--- config.mk ---
export PLATFORM = ihp-sg13g2
export DESIGN_NAME = gated_select_pipe
export DESIGN_NICKNAME = d
export VERILOG_FILES = /design/src/rtl/gated_select_pipe.sv
export SDC_FILE = /design/constraint.sdc
export NUM_CORES = 1
export LEC_CHECK = 0
export BUFFER_PORTS_ARGS = -buffer_cell sg13g2_buf_2
export CORE_MARGIN = 20
export CORE_UTILIZATION = 57
export CTS_CLUSTER_SIZE = 8
export DETAILED_ROUTE_END_ITERATION = 12
export PLACE_DENSITY = 0.88
export RECOVER_POWER = 100
export SETUP_SLACK_MARGIN = 0.3
export SYNTH_ARGS = -nofsm -noshare
export SYNTH_HDL_FRONTEND = slang
export SYNTH_SLANG_ARGS = --single-unit
--- constraint.sdc ---
create_clock -name clk -period 2.55 [get_ports clk]
set_input_delay 0.3825 -clock clk [delete_from_list [all_inputs] [get_ports clk]]
set_output_delay 0.3825 -clock clk [all_outputs]
set_load 0.01 [all_outputs]
--- src/rtl/gated_select_pipe.sv ---
// Channel selector with per-channel kill: picks one of CHANNELS inputs, zeroes killed beats,
// and hands them downstream through an output register plus one skid slot.
module gated_select_pipe #(
  parameter int WIDTH    = 8,
  parameter int CHANNELS = 4,
  parameter int SEL_W    = $clog2(CHANNELS),
  parameter int CNT_W    = 8
) (
  input  logic                      clk,
  input  logic                      rst_n,
  input  logic                      in_valid,
  output logic                      in_ready,
  input  logic [CHANNELS*WIDTH-1:0] in_data,
  input  logic [CHANNELS-1:0]       in_kill,
  input  logic [SEL_W-1:0]          in_sel,
  output logic                      out_valid,
  input  logic                      out_ready,
  output logic [WIDTH-1:0]          out_data,
  output logic                      out_killed,
  input  logic                      clr_count,
  output logic [CNT_W-1:0]          kill_count
);

  typedef enum logic [1:0] {
    EMPTY = 2'd0,
    ONE   = 2'd1,
    TWO   = 2'd2
  } state_t;

  state_t             state_r;
  state_t             state_s;
  logic [WIDTH-1:0]   out_data_r;
  logic               out_killed_r;
  logic [WIDTH-1:0]   skid_data_r;
  logic               skid_killed_r;
  logic [CNT_W-1:0]   kill_count_r;
  logic [WIDTH:0]     beat_s;
  logic               accept_s;
  logic               pop_s;

  // {killed, data}; an index with no matching channel falls through as killed.
  function automatic logic [WIDTH:0] pick_beat(
    input logic [CHANNELS*WIDTH-1:0] data,
    input logic [CHANNELS-1:0]       kill,
    input logic [SEL_W-1:0]          sel
  );
    logic [WIDTH:0] beat;
    beat = {1'b1, {WIDTH{1'b0}}};
    for (int i = 0; i < CHANNELS; i++) begin
      if (int'(sel) == i) begin
        beat = kill[i] ? {1'b1, {WIDTH{1'b0}}} : {1'b0, data[i*WIDTH +: WIDTH]};
      end
    end
    return beat;
  endfunction

  assign beat_s     = pick_beat(in_data, in_kill, in_sel);
  assign in_ready   = rst_n && (state_r != TWO);
  assign out_valid  = (state_r != EMPTY);
  assign accept_s   = in_valid && in_ready;
  assign pop_s      = out_valid && out_ready;
  assign out_data   = out_data_r;
  assign out_killed = out_killed_r;
  assign kill_count = kill_count_r;

  // Occupancy state register.
  always_ff @(posedge clk) begin
    if (!rst_n) begin
      state_r <= EMPTY;
    end else begin
      state_r <= state_s;
    end
  end

  // Next occupancy from accept/pop.
  always_comb begin
    state_s = state_r;
    case (state_r)
      EMPTY: begin
        if (accept_s) state_s = ONE;
        else          state_s = EMPTY;
      end
      ONE: begin
        if (accept_s && !pop_s)      state_s = TWO;
        else if (!accept_s && pop_s) state_s = EMPTY;
        else                         state_s = ONE;
      end
      TWO: begin
        if (pop_s) state_s = ONE;
        else       state_s = TWO;
      end
      default: state_s = EMPTY;
    endcase
  end

  // Output register and skid slot; output holds its value whenever nothing replaces it.
  always_ff @(posedge clk) begin
    if (!rst_n) begin
      out_data_r    <= {WIDTH{1'b0}};
      out_killed_r  <= 1'b0;
      skid_data_r   <= {WIDTH{1'b0}};
      skid_killed_r <= 1'b0;
    end else begin
      case (state_r)
        EMPTY: begin
          if (accept_s) begin
            out_data_r   <= beat_s[WIDTH-1:0];
            out_killed_r <= beat_s[WIDTH];
          end
        end
        ONE: begin
          if (accept_s && pop_s) begin
            out_data_r   <= beat_s[WIDTH-1:0];
            out_killed_r <= beat_s[WIDTH];
          end else if (accept_s) begin
            skid_data_r   <= beat_s[WIDTH-1:0];
            skid_killed_r <= beat_s[WIDTH];
          end
        end
        TWO: begin
          if (pop_s) begin
            out_data_r    <= skid_data_r;
            out_killed_r  <= skid_killed_r;
            skid_data_r   <= {WIDTH{1'b0}};
            skid_killed_r <= 1'b0;
          end
        end
        default: begin
          out_data_r   <= {WIDTH{1'b0}};
          out_killed_r <= 1'b0;
        end
      endcase
    end
  end

  // Saturating kill counter; a killed accept alongside a clear leaves it at one.
  always_ff @(posedge clk) begin
    if (!rst_n) begin
      kill_count_r <= {CNT_W{1'b0}};
    end else if (accept_s && beat_s[WIDTH]) begin
      if (clr_count)
        kill_count_r <= {{(CNT_W-1){1'b0}}, 1'b1};
      else if (kill_count_r != {CNT_W{1'b1}})
        kill_count_r <= kill_count_r + {{(CNT_W-1){1'b0}}, 1'b1};
    end else if (clr_count) begin
      kill_count_r <= {CNT_W{1'b0}};
    end
  end

endmodule

; Word-level counts from Yosys, hierarchy flattened
; Cells that the tools add are included.
[op_classes]
addsub = 1
eq_ne = 12
mux = 31
n_reduce_logical = 18
[ops]
columns = operator, n
row1 = 8-bit two-way mux, 9
row2 = 9-bit two-way mux, 8
row3 = 8-bit case mux with 3 select lines, 1
row4 = 8-bit case mux with 2 select lines, 1
row5 = "2-bit inequality test, second input constant", 6
row6 = "8-bit by 1-bit adder with 8-bit output, second input constant", 1
row7 = "8-bit inequality test, second input constant", 1
row8 = 2-bit nonzero test, 4
row9 = 1-bit logical AND, 7
row10 = 1-bit two-way mux, 7
row11 = "2-bit == test, second input constant", 3
row12 = 2-bit case mux with 3 select lines, 1
row13 = "2-bit by 1-bit == test with 1-bit output, second input constant", 2
row14 = 2-bit logical NOT, 2
row15 = 2-bit two-way mux, 2
row16 = 4-bit AND reduction, 1
row17 = 1-bit case mux with 3 select lines, 1
row18 = 3-bit AND reduction, 1
row19 = 1-bit logical NOT, 2
row20 = 1-bit case mux with 2 select lines, 1
row21 = 2-bit AND reduction, 1
[totals]
register_bits = 28
output_inout_bits = 19
word_cells = 68

; Logic depth before layout (Yosys ltp)
; Gate-level depths: netlist (run 1).
[depth]
ltp_word = 8
depth_mapped = 7

; Worst setup path after synthesis (run 1)
; OpenSTA, ideal clock, no wires.
[synth_timing]
kind = input port to flip-flop
start = in in_sel[1]
end = reg kill_count_r[5] (netlist: kill_count[5])
setup_time_ps = 122
arrival_time_ps = 1171
t_required_ps = 2428
setup_slack_ps = 1256
path_stages = 7
n_path_buf = 2
path_cell_list = buf_16 mux4_1 nand3b_1 buf_4 nor4_1 xnor2_1 nor2_1
[synth_between]
elab_chain_cells = 8
word_cells_on_any_way = 12
cone_classes = eq/ne (3) / mux (5) / reduce/logical (4)
[synth_rtl]
columns = element, line
row1 = from (decl), 15  ; input logic [SEL_W-1:0] in_sel,
row2 = 2-bit logical NOT, 50  ; if (int'(sel) == i) begin
row3 = 9-bit two-way mux (3 in series), 50
row4 = 9-bit two-way mux *, 50
row5 = 1-bit logical AND *, 140  ; end else if (accept_s && beat_s[WIDTH]) begin
row6 = 2-bit nonzero test (no source line), -
row7 = 2-bit AND reduction (no source line), -
row8 = to (signal assigned), 139  ; kill_count_r <= {CNT_W{1'b0}};
row9 = to (signal assigned), 142  ; kill_count_r <= {{(CNT_W-1){1'b0}}, 1'b1};
row10 = to (signal assigned), 144  ; kill_count_r <= kill_count_r + {{(CNT_W-1){1'b0}}, 1'b1};
row11 = to (decl), 36  ; logic [CNT_W-1:0] kill_count_r;
; Mark *: on every way between the ends. The rest lies on a longest branch, timed or not.
; A chain may end at the register's enable or synchronous reset.

; Worst setup path after layout (run 1)
[layout_timing]
start = in in_sel[1]
end = reg out_data_r[2] (netlist: out_data[2])
[layout_between]
elab_chain_cells = 7
word_cells_on_any_way = 11
cone_classes = eq/ne (3) / mux (7) / reduce/logical (1)
[layout_rtl]
columns = element, line
row1 = 2-bit logical NOT, 50
row2 = 9-bit two-way mux (3 in series), 50
row3 = 9-bit two-way mux *, 50
row4 = 8-bit two-way mux (on tied branches), "112, 106"
row5 = 8-bit case mux with 3 select lines *, 104  ; case (state_r)
row6 = to (signal assigned), 107  ; out_data_r <= beat_s[WIDTH-1:0];
row7 = to (signal assigned), 113  ; out_data_r <= beat_s[WIDTH-1:0];
row8 = to (signal assigned), 122  ; out_data_r <= skid_data_r;
row9 = to (decl), 32  ; logic [WIDTH-1:0] out_data_r;
; Mark *: on every way between the ends. The rest lies on a longest branch, timed or not. The select of a mux whose other input is x is not followed.

==> results of run 1 <==
-- sequential cells by signal, indices dropped and copies added (netlist names) --
signal         count
kill_count         8
out_data           8
skid_data_r        8
state_r            2
out_killed         1
skid_killed_r      1
-- power groups by stage --
stage	Combinational [mW]	Sequential, mW	Clock (mW)
finish	0.113	0.617	0.163
global route	0.126	0.617	0.181
CTS	0.116	0.616	0.167
detailed placement	0.116	0.625	0
global placement	0.114	0.625	0
floorplan	0.0678	0.627	0
-- tightest hold or removal path: cells and delay by family, from the launching register on --
family / cells / cell delay (ns)
flip-flops: 1 / 0.19
AND/OR/NAND/NOR: 1 / 0.04
AO/OA/AOI/OAI: 1 / 0.04
-- stage by stage --
| step | instances | util [%] | hold slack (ns) | total power, mW |
|---|---|---|---|---|
| after floorplan | 250 | - | 0.270 | 0.694 |
| after global placement | 315 | 73.6 | 0.285 | 0.739 |
| after detailed placement | 315 | 73.6 | 0.289 | 0.741 |
| after CTS | 320 | 74.9 | 0.304 | 0.900 |
| after global routing | 320 | 73.9 | 0.311 | 0.925 |
| final | 320 | 73.9 | 0.306 | 0.893 |
-- cell families (layout without fill, tap and decap cells) --
group | after synthesis | in the layout
AOI/OAI and AO/OA | 49 | 49
xor gates and xnor gates | 5 | 5
buffers and inverters | 28 | 98
muxes | 2 | 2
DFF | 28 | 28
and+or+nand+nor | 110 | 110
other | 1 | 28
-- per-layer routing --
layer   global-route usage (%)  share of wire (%)  vias to the layer above
Metal3                    9.95                 38                       45
Metal4                       0                3.5                        0
Metal2                    20.8                 59                      713
Metal1                       -                  -                      963
Metal5                       0                  0                        -
-- cell type report --
cell class | instances | share of cell area (%)
clock buffers | 5 | 1.81
flip-flops and latches | 28 | 34.3
multi-input cells | 166 | 41.0
repair buffers | 76 | 15.6
inverters | 17 | 2.31
tie cells | 28 | 5.08
-- worst min path at each step --
stage,start,to,slack (ns),cells past startpoint
after global placement,skid_killed_r,skid_killed_r,0.28,2
after floorplan,skid_killed_r,skid_killed_r,0.27,2
after CTS,skid_killed_r,skid_killed_r,0.30,2
after global routing,skid_killed_r,skid_killed_r,0.31,2
final,skid_killed_r,skid_killed_r,0.31,2
after detailed placement,skid_killed_r,skid_killed_r,0.29,2
-- synth_stat cells, drive strengths merged, types with 2 or more instances --
master,n,share of area (%)
inv,17,2.9
dfrbpq,28,42
a221oi,8,3.6
o21ai,35,9.7
a22oi,2,0.67
a21oi,4,1.3
nand2b,12,3.3
nor2,17,3.9
and2,18,5.0
nor4,2,0.67
xnor2,5,2.2
nor3,22,6.6
nand2,6,1.3
nand3b,11,4.3
nor2b,10,2.8
nand3,10,2.8
buf,11,4.1
==> impl_metrics.env, run 1 <==
export IMPL_status="finished clean"
export IMPL_ir_worst_vdd_v=0.00253
export IMPL_wl_um=6960
export IMPL_wl_metal3_um=2620
export IMPL_hpwl_um=5850
export IMPL_n_tap_cell=0
export IMPL_yosysSeqAreaShare_pct=42.1
export IMPL_post_dp_cell_area_sq_um=3980
export IMPL_post_route_min_period_ns=1.58
export IMPL_slowest_delay_ns=0.34
export IMPL_crit_top_cell="buf_1"
export IMPL_syn_inst=223
export IMPL_tightest_slew_ns=0.359
export IMPL_io_buffers=61
export IMPL_post_cts_resized=0
export IMPL_ios=62
export IMPL_hold_buffers=0
export IMPL_ys_types=29
export IMPL_drv_fanout=0
export IMPL_cp_endpoint="out_data[2]"
export IMPL_syn_to_final_growth_pct=22.8
export IMPL_r2r_start="state_r[1]"
export IMPL_end_kind="register"
export IMPL_num_rows=19
export IMPL_diodes=0
export IMPL_die_w_um=116
export IMPL_hold_violations=0
export IMPL_ff2ff_setup_slack_ns=1.30
export IMPL_metal2_length_um=4100
export IMPL_reg2reg_depth=5
export IMPL_wl_metal4_um=247
export IMPL_crit_start="in_sel[1]"
export IMPL_grt_max_degree=9
export IMPL_drtPass1Iterations=4
export IMPL_tns_ns=0
export IMPL_place_ws_ns=0.901
export IMPL_layout_common_cells="buf_2, buf_1, o21ai_1"
export IMPL_root_buffer="buf_4"
export IMPL_final_area_sq_um=4000
export IMPL_antenna_left=0
export IMPL_p_int_mw=0.735
export IMPL_fin_skew_ns=0.00870
export IMPL_p_per_area_nw_per_um2=223
export IMPL_fp_dieArea_sq_um=13400
export IMPL_crit_type="primary input to register"
export IMPL_crit_slowest_cell="nor3_1"
export IMPL_p_comb_share_pct=12.7
export IMPL_ys_warnings_count=1
export IMPL_core_area_sq_um=5410
export IMPL_worstHoldPathType="register to register"
export IMPL_synth_mux_area_fraction_pct=1.73
export IMPL_die_h_um=116
export IMPL_fin_crit_sh_pct=62.0
export IMPL_drc_errors=0
export IMPL_wl_per_cell_um=21.8
export IMPL_p_sw_mw=0.157
export IMPL_sw_frac_of_total_pct=17.6
export IMPL_grt_pass1_wl_um=11000
export IMPL_cts_setup_buffers=0
export IMPL_clkSinkCount=28
export IMPL_synth_comb_area_leader="simple AND/OR/NAND/NOR gates"
export IMPL_gp_congestion=0.520
export IMPL_vias_per_cell=5.38
export IMPL_timing_fmax_mhz=633
export IMPL_maxCapViolCount=0
export IMPL_avgSynthCellArea_sq_um=14.6
export IMPL_fillers=284
export IMPL_seq_area_sq_um=1370
export IMPL_critPathMaxFanout=8
export IMPL_synth_area_sq_um=3260
export IMPL_synth_seq_cells=28
export IMPL_clock_latency_ns=0.20
export IMPL_synth_xor_area_share_pct=2.23
export IMPL_via_count=1721
export IMPL_multiInputGateArea_sq_um=1640
export IMPL_synth_compound_gate_area_share_pct=15.3
export IMPL_pwr_share_seq_pct=69.1
export IMPL_drt_initial_drc_count=117
export IMPL_maxSlewViolCount=0
export IMPL_path_cells="buf_1 -> buf_1 -> inv_1 -> nor3_1 -> a221oi_1 -> o21ai_1 -> nor2b_1"
export IMPL_overflow=0
export IMPL_synth_simple_area_share_pct=31.4
export IMPL_cp_start_kind="primary input"
export IMPL_synth_flop_cell="dfrbpq_1"
export IMPL_antenna_found_initial=0
export IMPL_numCtsBuffers=5
export IMPL_rsz0062_at_grt="false"
export IMPL_cts_tree="done"
export IMPL_initial_core_util_pct=60.2
export IMPL_path_clk_slew_ns=0.06
export IMPL_htreeDepth=2
export IMPL_nets=365
export IMPL_path_delay_family="simple AND/OR/NAND/NOR gates"
export IMPL_crit_required_ns=2.63
export IMPL_final_common_cell="buf_2"
export IMPL_drive_gt1_share_pct=14.4
export IMPL_timing_rr_end="kill_count[5]"
export IMPL_track_usage_pct=7.32
export IMPL_grt_pass1_vias=1728
export IMPL_cp_arrival_ns=1.66
export IMPL_slew_limit_headroom_pct=85.7
export IMPL_leakagePower_nw=102
export IMPL_cp_num_buf_inv=3
export IMPL_pwr_share_clk_pct=18.2
export IMPL_cts_path_max_buffers=2
export IMPL_finalSetupViolations=0
export IMPL_setup_slack_ns=0.970
export IMPL_cp_depth=7
Power figures use the tool's default switching activity.
==> run 2, diff against run 1 <==
--- a/config.mk
+++ b/config.mk
@@ -7,10 +7,10 @@
 export LEC_CHECK = 0
 export BUFFER_PORTS_ARGS = -buffer_cell sg13g2_buf_2
 export CORE_MARGIN = 20
-export CORE_UTILIZATION = 57
+export CORE_UTILIZATION = 53
 export CTS_CLUSTER_SIZE = 8
 export DETAILED_ROUTE_END_ITERATION = 12
-export PLACE_DENSITY = 0.88
+export PLACE_DENSITY = 0.82
 export RECOVER_POWER = 100
 export SETUP_SLACK_MARGIN = 0.3
 export SYNTH_ARGS = -nofsm -noshare
==> constraint.sdc (replaced) <==
create_clock -name clk -period 1.6 [get_ports clk]
set_input_delay 0.24 -clock clk [delete_from_list [all_inputs] [get_ports clk]]
set_output_delay 0.24 -clock clk [all_outputs]
set_load 0.01 [all_outputs]
==> run 2 against run 1 <==
Compared with the run above: die area rose by 4.9%; count of clock-buffer cells in the layout did not move; worst setup slack got worse by 0.57 ns; core utilization fell by 5.5 points; flip-flop and latch count did not move; first-iteration DRC count fell by 44%; highest routed layer unchanged.
==> impl_metrics.env, run 2 (synthesis gave the netlist of run 1 again) <==
export IMPL_antenna_found_initial=0
export IMPL_sw_frac_of_total_pct=17.6
export IMPL_holdWs_ns=0.218
export IMPL_htreeDepth=2
export IMPL_clkSinkCount=28
export IMPL_clock_latency_ns=0.20
export IMPL_multiInputGateArea_sq_um=1630
export IMPL_drv_fanout=0
export IMPL_worstHoldPathType="primary input to register"
export IMPL_seq_area_sq_um=1370
export IMPL_r2r_start="state_r[1]"
export IMPL_wl_metal4_um=71
export IMPL_post_dp_cell_area_sq_um=3990
export IMPL_reg2reg_depth=7
export IMPL_slew_limit_headroom_pct=86.6
export IMPL_fp_dieArea_sq_um=14000
export IMPL_via_count=1700
export IMPL_stdcell_count=323
export IMPL_p_comb_share_pct=12.6
export IMPL_crit_type="register to register"
export IMPL_timing_fmax_mhz=830
export IMPL_n_tap_cell=0
export IMPL_status="finished clean"
export IMPL_final_area_sq_um=4020
export IMPL_drive_gt1_share_pct=14.9
export IMPL_die_h_um=118
export IMPL_overflow=0
export IMPL_pwr_share_seq_pct=69.1
export IMPL_final_common_cell="buf_2"
export IMPL_maxSlewViolCount=0
export IMPL_maxCapViolCount=0
export IMPL_p_sw_mw=0.250
export IMPL_gp_congestion=0.531
export IMPL_vias_per_cell=5.26
export IMPL_wl_per_cell_um=21.0
export IMPL_initial_core_util_pct=55.4
export IMPL_post_route_min_period_ns=1.20
export IMPL_p_int_mw=1.17
export IMPL_drtPass1Iterations=4
export IMPL_grt_max_degree=9
export IMPL_wl_um=6770
export IMPL_tns_ns=0
export IMPL_root_buffer="buf_4"
export IMPL_holdCritStartpoint="out_ready"
export IMPL_cts_tree="done"
export IMPL_layout_common_cells="buf_2, buf_1, o21ai_1"
export IMPL_cts_path_max_buffers=2
export IMPL_cp_arrival_ns=1.28
export IMPL_pwr_share_clk_pct=18.3
export IMPL_holdPathStages=2
export IMPL_leakagePower_nw=127
export IMPL_io_buffers=61
export IMPL_finalSetupViolations=0
export IMPL_rsz0062_at_grt="false"
export IMPL_hpwl_um=5610
export IMPL_track_usage_pct=6.78
export IMPL_drc_errors=0
export IMPL_ios=62
export IMPL_nets=368
export IMPL_tightest_slew_ns=0.336
export IMPL_dp_cells=316
export IMPL_hold_violations=0
export IMPL_p_per_area_nw_per_um2=354
export IMPL_grt_pass1_vias=1687
export IMPL_core_area_sq_um=5880
export IMPL_numCtsBuffers=5
export IMPL_metal2_length_um=4220
export IMPL_grt_pass1_wl_um=10700
export IMPL_crit_required_ns=1.68
export IMPL_cp_start_kind="register"
export IMPL_drt_initial_drc_count=66
export IMPL_hold_end="state_r[1]"
export IMPL_fillers=340
export IMPL_path_clk_slew_ns=0.05
export IMPL_syn_to_final_growth_pct=23.5
export IMPL_die_w_um=118
export IMPL_timing_rr_end="kill_count[6]"
export IMPL_critPathMaxFanout=8
export IMPL_num_rows=20
export IMPL_wl_metal3_um=2480
export IMPL_ff2ff_setup_slack_ns=0.40
export IMPL_fin_skew_ns=0.00401
export IMPL_fin_crit_sh_pct=75.3
export IMPL_diodes=0
export IMPL_end_kind="register"
export IMPL_ir_worst_vdd_v=0.00258
export IMPL_antenna_left=0
export IMPL_finalPower_mw=1.42
==> run 2: power groups by stage <==
stage	Combinational [mW]	Clock [mW]	Sequential, mW
3_3_place_gp	0.181	0	0.997
2_1_floorplan	0.108	0	0.999
4_1_cts	0.185	0.266	0.984
6_report	0.179	0.261	0.983
5_1_grt	0.201	0.288	0.984
3_5_place_dp	0.184	0	0.997
==> run 2: layer usage <==
metal / vias up / global-route usage [%] / share of wire (%)
Metal5: - / 0 / 0
Metal4: 0 / 0 / 1.0
Metal3: 15 / 8.91 / 37
Metal2: 720 / 19.7 / 62
Metal1: 965 / - / -
==> run 2: through the flow <==
step | utilization (%) | worst slack, ns
floorplan | - | 0.449
CTS | 69.1 | 0.342
finish | 68.4 | 0.395
global route | 68.4 | 0.303
detailed placement | 67.8 | 0.258
global placement | 67.8 | 0.269
==> run 2: worst max path at each step <==
stage | start | to
floorplan | in_sel[1] | kill_count[5]
global placement | in_sel[0] | out_data[7]
detailed placement | in_sel[0] | out_data[3]
CTS | state_r[1] | in_ready
global route | state_r[1] | kill_count[6]
finish | state_r[1] | kill_count[6]
==> run 2: worst max-delay path, stage by stage, from the launching register on <==
cell and delay [ns]:
dfrbpq_1 0.23, nor2b_1 0.12, buf_1 0.10, nand3b_1 0.10, buf_1 0.14, nor3_1 0.20, and3_1 0.16, nor3_1 0.03
==> run 2: what timing repair did <==
item	4_1_cts	5_1_grt
setup endpoints to repair	1	1
gates resized for setup	1	0
setup buffers	0	2
hold buffers	0	0
==> run 2: layout make-up <==
type | count | area share [%]
tie cells | 28 | 5.05
flip-flops and latches | 28 | 34.1
clock buffers | 5 | 1.80
inverters | 17 | 2.35
multi-input cells | 166 | 40.6
repair buffers | 79 | 16.1
==> run 3, diff against run 2 <==
--- a/config.mk
+++ b/config.mk
@@ -5,12 +5,13 @@
 export SDC_FILE = /design/constraint.sdc
 export NUM_CORES = 1
 export LEC_CHECK = 0
+export ABC_AREA = 1
 export BUFFER_PORTS_ARGS = -buffer_cell sg13g2_buf_2
 export CORE_MARGIN = 20
-export CORE_UTILIZATION = 53
+export CORE_UTILIZATION = 51
 export CTS_CLUSTER_SIZE = 8
 export DETAILED_ROUTE_END_ITERATION = 12
-export PLACE_DENSITY = 0.82
+export PLACE_DENSITY = 0.81
 export RECOVER_POWER = 100
 export SETUP_SLACK_MARGIN = 0.3
 export SYNTH_ARGS = -nofsm -noshare
==> constraint.sdc (replaced) <==
create_clock -name clk -period 1.21 [get_ports clk]
set_input_delay 0.1815 -clock clk [delete_from_list [all_inputs] [get_ports clk]]
set_output_delay 0.1815 -clock clk [all_outputs]
set_load 0.01 [all_outputs]
==> run 3 against run 2 <==
Compared with the run above: die area decreased by 3.6%; combinational power increased by 23%; first-iteration DRC count increased by 38%; worst setup slack got worse by 0.30 ns; global-route usage increased by 0.56 points; via count increased by 2.4%; flip-flop and latch count unchanged; synthesized cell count decreased by 7.6%; largest power group unchanged; highest routed layer unchanged; non-clock buffer count increased by 13; core utilization increased by 7.4 points.
==> impl_metrics.env, run 3 <==
export IMPL_clkSinkCount=28
export IMPL_fin_util_pct=75.8
export IMPL_synthTopCellsByCount="nand2_1, a21oi_1, dfrbpq_1"
export IMPL_metal2_length_um=3780
export IMPL_vias_per_cell=5.32
export IMPL_overflow=0
export IMPL_leakagePower_nw=102
export IMPL_cp_start_kind="register"
export IMPL_synth_top_area_share_pct=46.2
export IMPL_holdPathStages=3
export IMPL_synth_flop_cell="dfrbpq_1"
export IMPL_hold_violations=0
export IMPL_numCtsBuffers=5
export IMPL_synth_most_common_cell="nand2_1"
export IMPL_synth_area_sq_um=2970
export IMPL_fp_dieArea_sq_um=13500
export IMPL_timing_fmax_mhz=899
export IMPL_antenna_found_initial=0
export IMPL_cp_depth=9
export IMPL_stdcell_count=327
export IMPL_ys_warnings_count=1
export IMPL_ir_worst_vdd_v=0.00257
export IMPL_hold_end="kill_count[0]"
export IMPL_sw_frac_of_total_pct=17.8
export IMPL_crit_required_ns=1.29
export IMPL_cp_num_buf_inv=4
export IMPL_crit_slowest_cell="dfrbpq_2"
export IMPL_nets=369
export IMPL_via_count=1740
export IMPL_drtPass1Iterations=4
export IMPL_core_area_sq_um=5450
export IMPL_holdCritStartpoint="clr_count"
export IMPL_pwr_share_clk_pct=20.1
export IMPL_num_rows=19
export IMPL_wl_um=7200
export IMPL_slowest_delay_ns=0.21
export IMPL_layout_common_cells="buf_1, buf_2, nand2_1"
export IMPL_drv_fanout=0
export IMPL_drc_errors=0
export IMPL_wl_metal3_um=3270
export IMPL_crit_type="register to register"
export IMPL_drt_initial_drc_count=91
export IMPL_fin_skew_ns=0.00425
export IMPL_maxCapViolCount=0
export IMPL_synth_area_leaders="dfrbpq_1, nand2_1, a21oi_1"
export IMPL_syn_inst=206
export IMPL_maxSlewViolCount=0
export IMPL_p_per_area_nw_per_um2=458
export IMPL_drive_gt1_share_pct=31.2
export IMPL_p_sw_mw=0.336
export IMPL_worstHoldPathType="primary input to register"
export IMPL_synth_seq_cells=28
export IMPL_grt_pass1_wl_um=11300
export IMPL_tns_ns=0
export IMPL_initial_core_util_pct=54.5
export IMPL_path_clk_slew_ns=0.05
export IMPL_post_route_min_period_ns=1.11
export IMPL_finalPower_mw=1.89
export IMPL_critPathMaxFanout=4
export IMPL_path_delay_family="simple AND/OR/NAND/NOR gates"
export IMPL_ios=62
export IMPL_p_comb_share_pct=11.7
export IMPL_ff2ff_setup_slack_ns=0.1
export IMPL_finalSetupViolations=0
export IMPL_wl_per_cell_um=22.0
export IMPL_antenna_left=0
export IMPL_clock_latency_ns=0.19
export IMPL_die_w_um=116
export IMPL_p_int_mw=1.56
export IMPL_avgSynthCellArea_sq_um=14.4
export IMPL_cts_path_max_buffers=2
export IMPL_fin_crit_sh_pct=91.9
export IMPL_pwr_share_seq_pct=68.2
export IMPL_grt_pass1_vias=1822
export IMPL_ys_types=26
export IMPL_hpwl_um=5510
export IMPL_yosysTopAreaCell="dfrbpq_1"
export IMPL_root_buffer="buf_4"
export IMPL_wl_metal4_um=150
export IMPL_end_kind="register"
export IMPL_die_h_um=116
export IMPL_cts_tree="done"
export IMPL_grt_max_degree=9
export IMPL_dp_cells=303
export IMPL_cp_arrival_ns=1.19
export IMPL_slew_limit_headroom_pct=91.9
export IMPL_n_tap_cell=0
export IMPL_track_usage_pct=7.34
export IMPL_syn_to_final_growth_pct=39.3
export IMPL_status="finished clean"
export IMPL_htreeDepth=2
export IMPL_path_cells="inv_4 -> nand2_2 -> nand3_1 -> nor4_1 -> buf_1 -> buf_1 -> buf_1 -> nand2_2 -> nand2_2"
export IMPL_gp_congestion=0.596
export IMPL_diodes=0
export IMPL_yosysSeqAreaShare_pct=46.2
export IMPL_reg2reg_depth=9
export IMPL_tightest_slew_ns=0.204
export IMPL_io_buffers=61
export IMPL_timing_rr_end="skid_killed_r"
export IMPL_r2r_start="state_r[0]"
export IMPL_rsz0062_at_grt="true"
[run 3: cell count changes in the layout (fill, tap and decap cells not counted), moves of 6 or more]
cell,before,now
nand2_1,6,32
a21oi_1,4,29
nand2_2,0,25
o21ai_1,35,12
nor3_1,21,0
and2_1,18,0
nor2_1,17,2
nand2b_1,12,1
a21oi_2,0,8
nand3b_1,11,3
nor2b_1,10,2
a221oi_1,8,1
buf_1,38,45
nand3_1,10,16
[run 3: what timing repair did]
action / in CTS / in global routing
gates resized for setup: 21 / 18
pin swaps: 18 / 11
endpoints found under the setup margin: 28 / 29
hold buffers: 0 / 0
setup buffers: 11 / 5
[run 3: metrics by stage]
step	area [sq um]	setup slack, ns	hold WS [ns]
after global placement	3810	0.0870	0.282
after detailed placement	3810	0.0541	0.289
final	4130	0.0975	0.244
after floorplan	3220	0.195	0.270
after CTS	4070	0.132	0.237
after global routing	4130	0.00724	0.255
[run 3: final cells by class]
cell class              instances  area (sq um)
inverters                      16           103
fillers                       266          1320
clock buffers                   8          94.3
repair buffers                 92           822
flip-flops and latches         28          1380
tie cells                      28           203
multi-input cells             155          1530
[run 3: power by group through the flow]
stage / Sequential, mW / Clock, mW / Combinational [mW]
global route: 1.29 / 0.411 / 0.244
global placement: 1.31 / 0 / 0.195
floorplan: 1.31 / 0 / 0.100
CTS: 1.29 / 0.383 / 0.211
finish: 1.29 / 0.380 / 0.221
detailed placement: 1.31 / 0 / 0.200
[run 3: cells by family after synthesis]
family | after synthesis | share of synthesized area [%]
other cells | 1 | 0.245
simple gates | 93 | 27.0
xor+xnor | 5 | 2.45
compound gates | 57 | 18.4
flops | 28 | 46.2
buf+inv | 22 | 5.63
[run 3: layer usage]
layer   global-route usage (%)  vias up  share of wire (%)
Metal1                       -      937                  -
Metal2                    18.1      774                 53
Metal3                    12.0       29                 45
Metal4                       0        0                2.1
Metal5                       0        -                  0
[run 3: worst min-delay path, cell delays in order]
cell     delay [ns]
buf_2          0.07
o21ai_1        0.09
a21oi_1        0.06
[run 3: worst max path at each step]
| stage | startpoint | to |
|---|---|---|
| after CTS | state_r[0] | skid_data_r[7] |
| after floorplan | kill_count[0] | kill_count[5] |
| after global routing | state_r[0] | skid_killed_r |
| final | state_r[0] | skid_killed_r |
| after detailed placement | in_sel[0] | kill_count[0] |
| after global placement | state_r[0] | skid_data_r[3] |
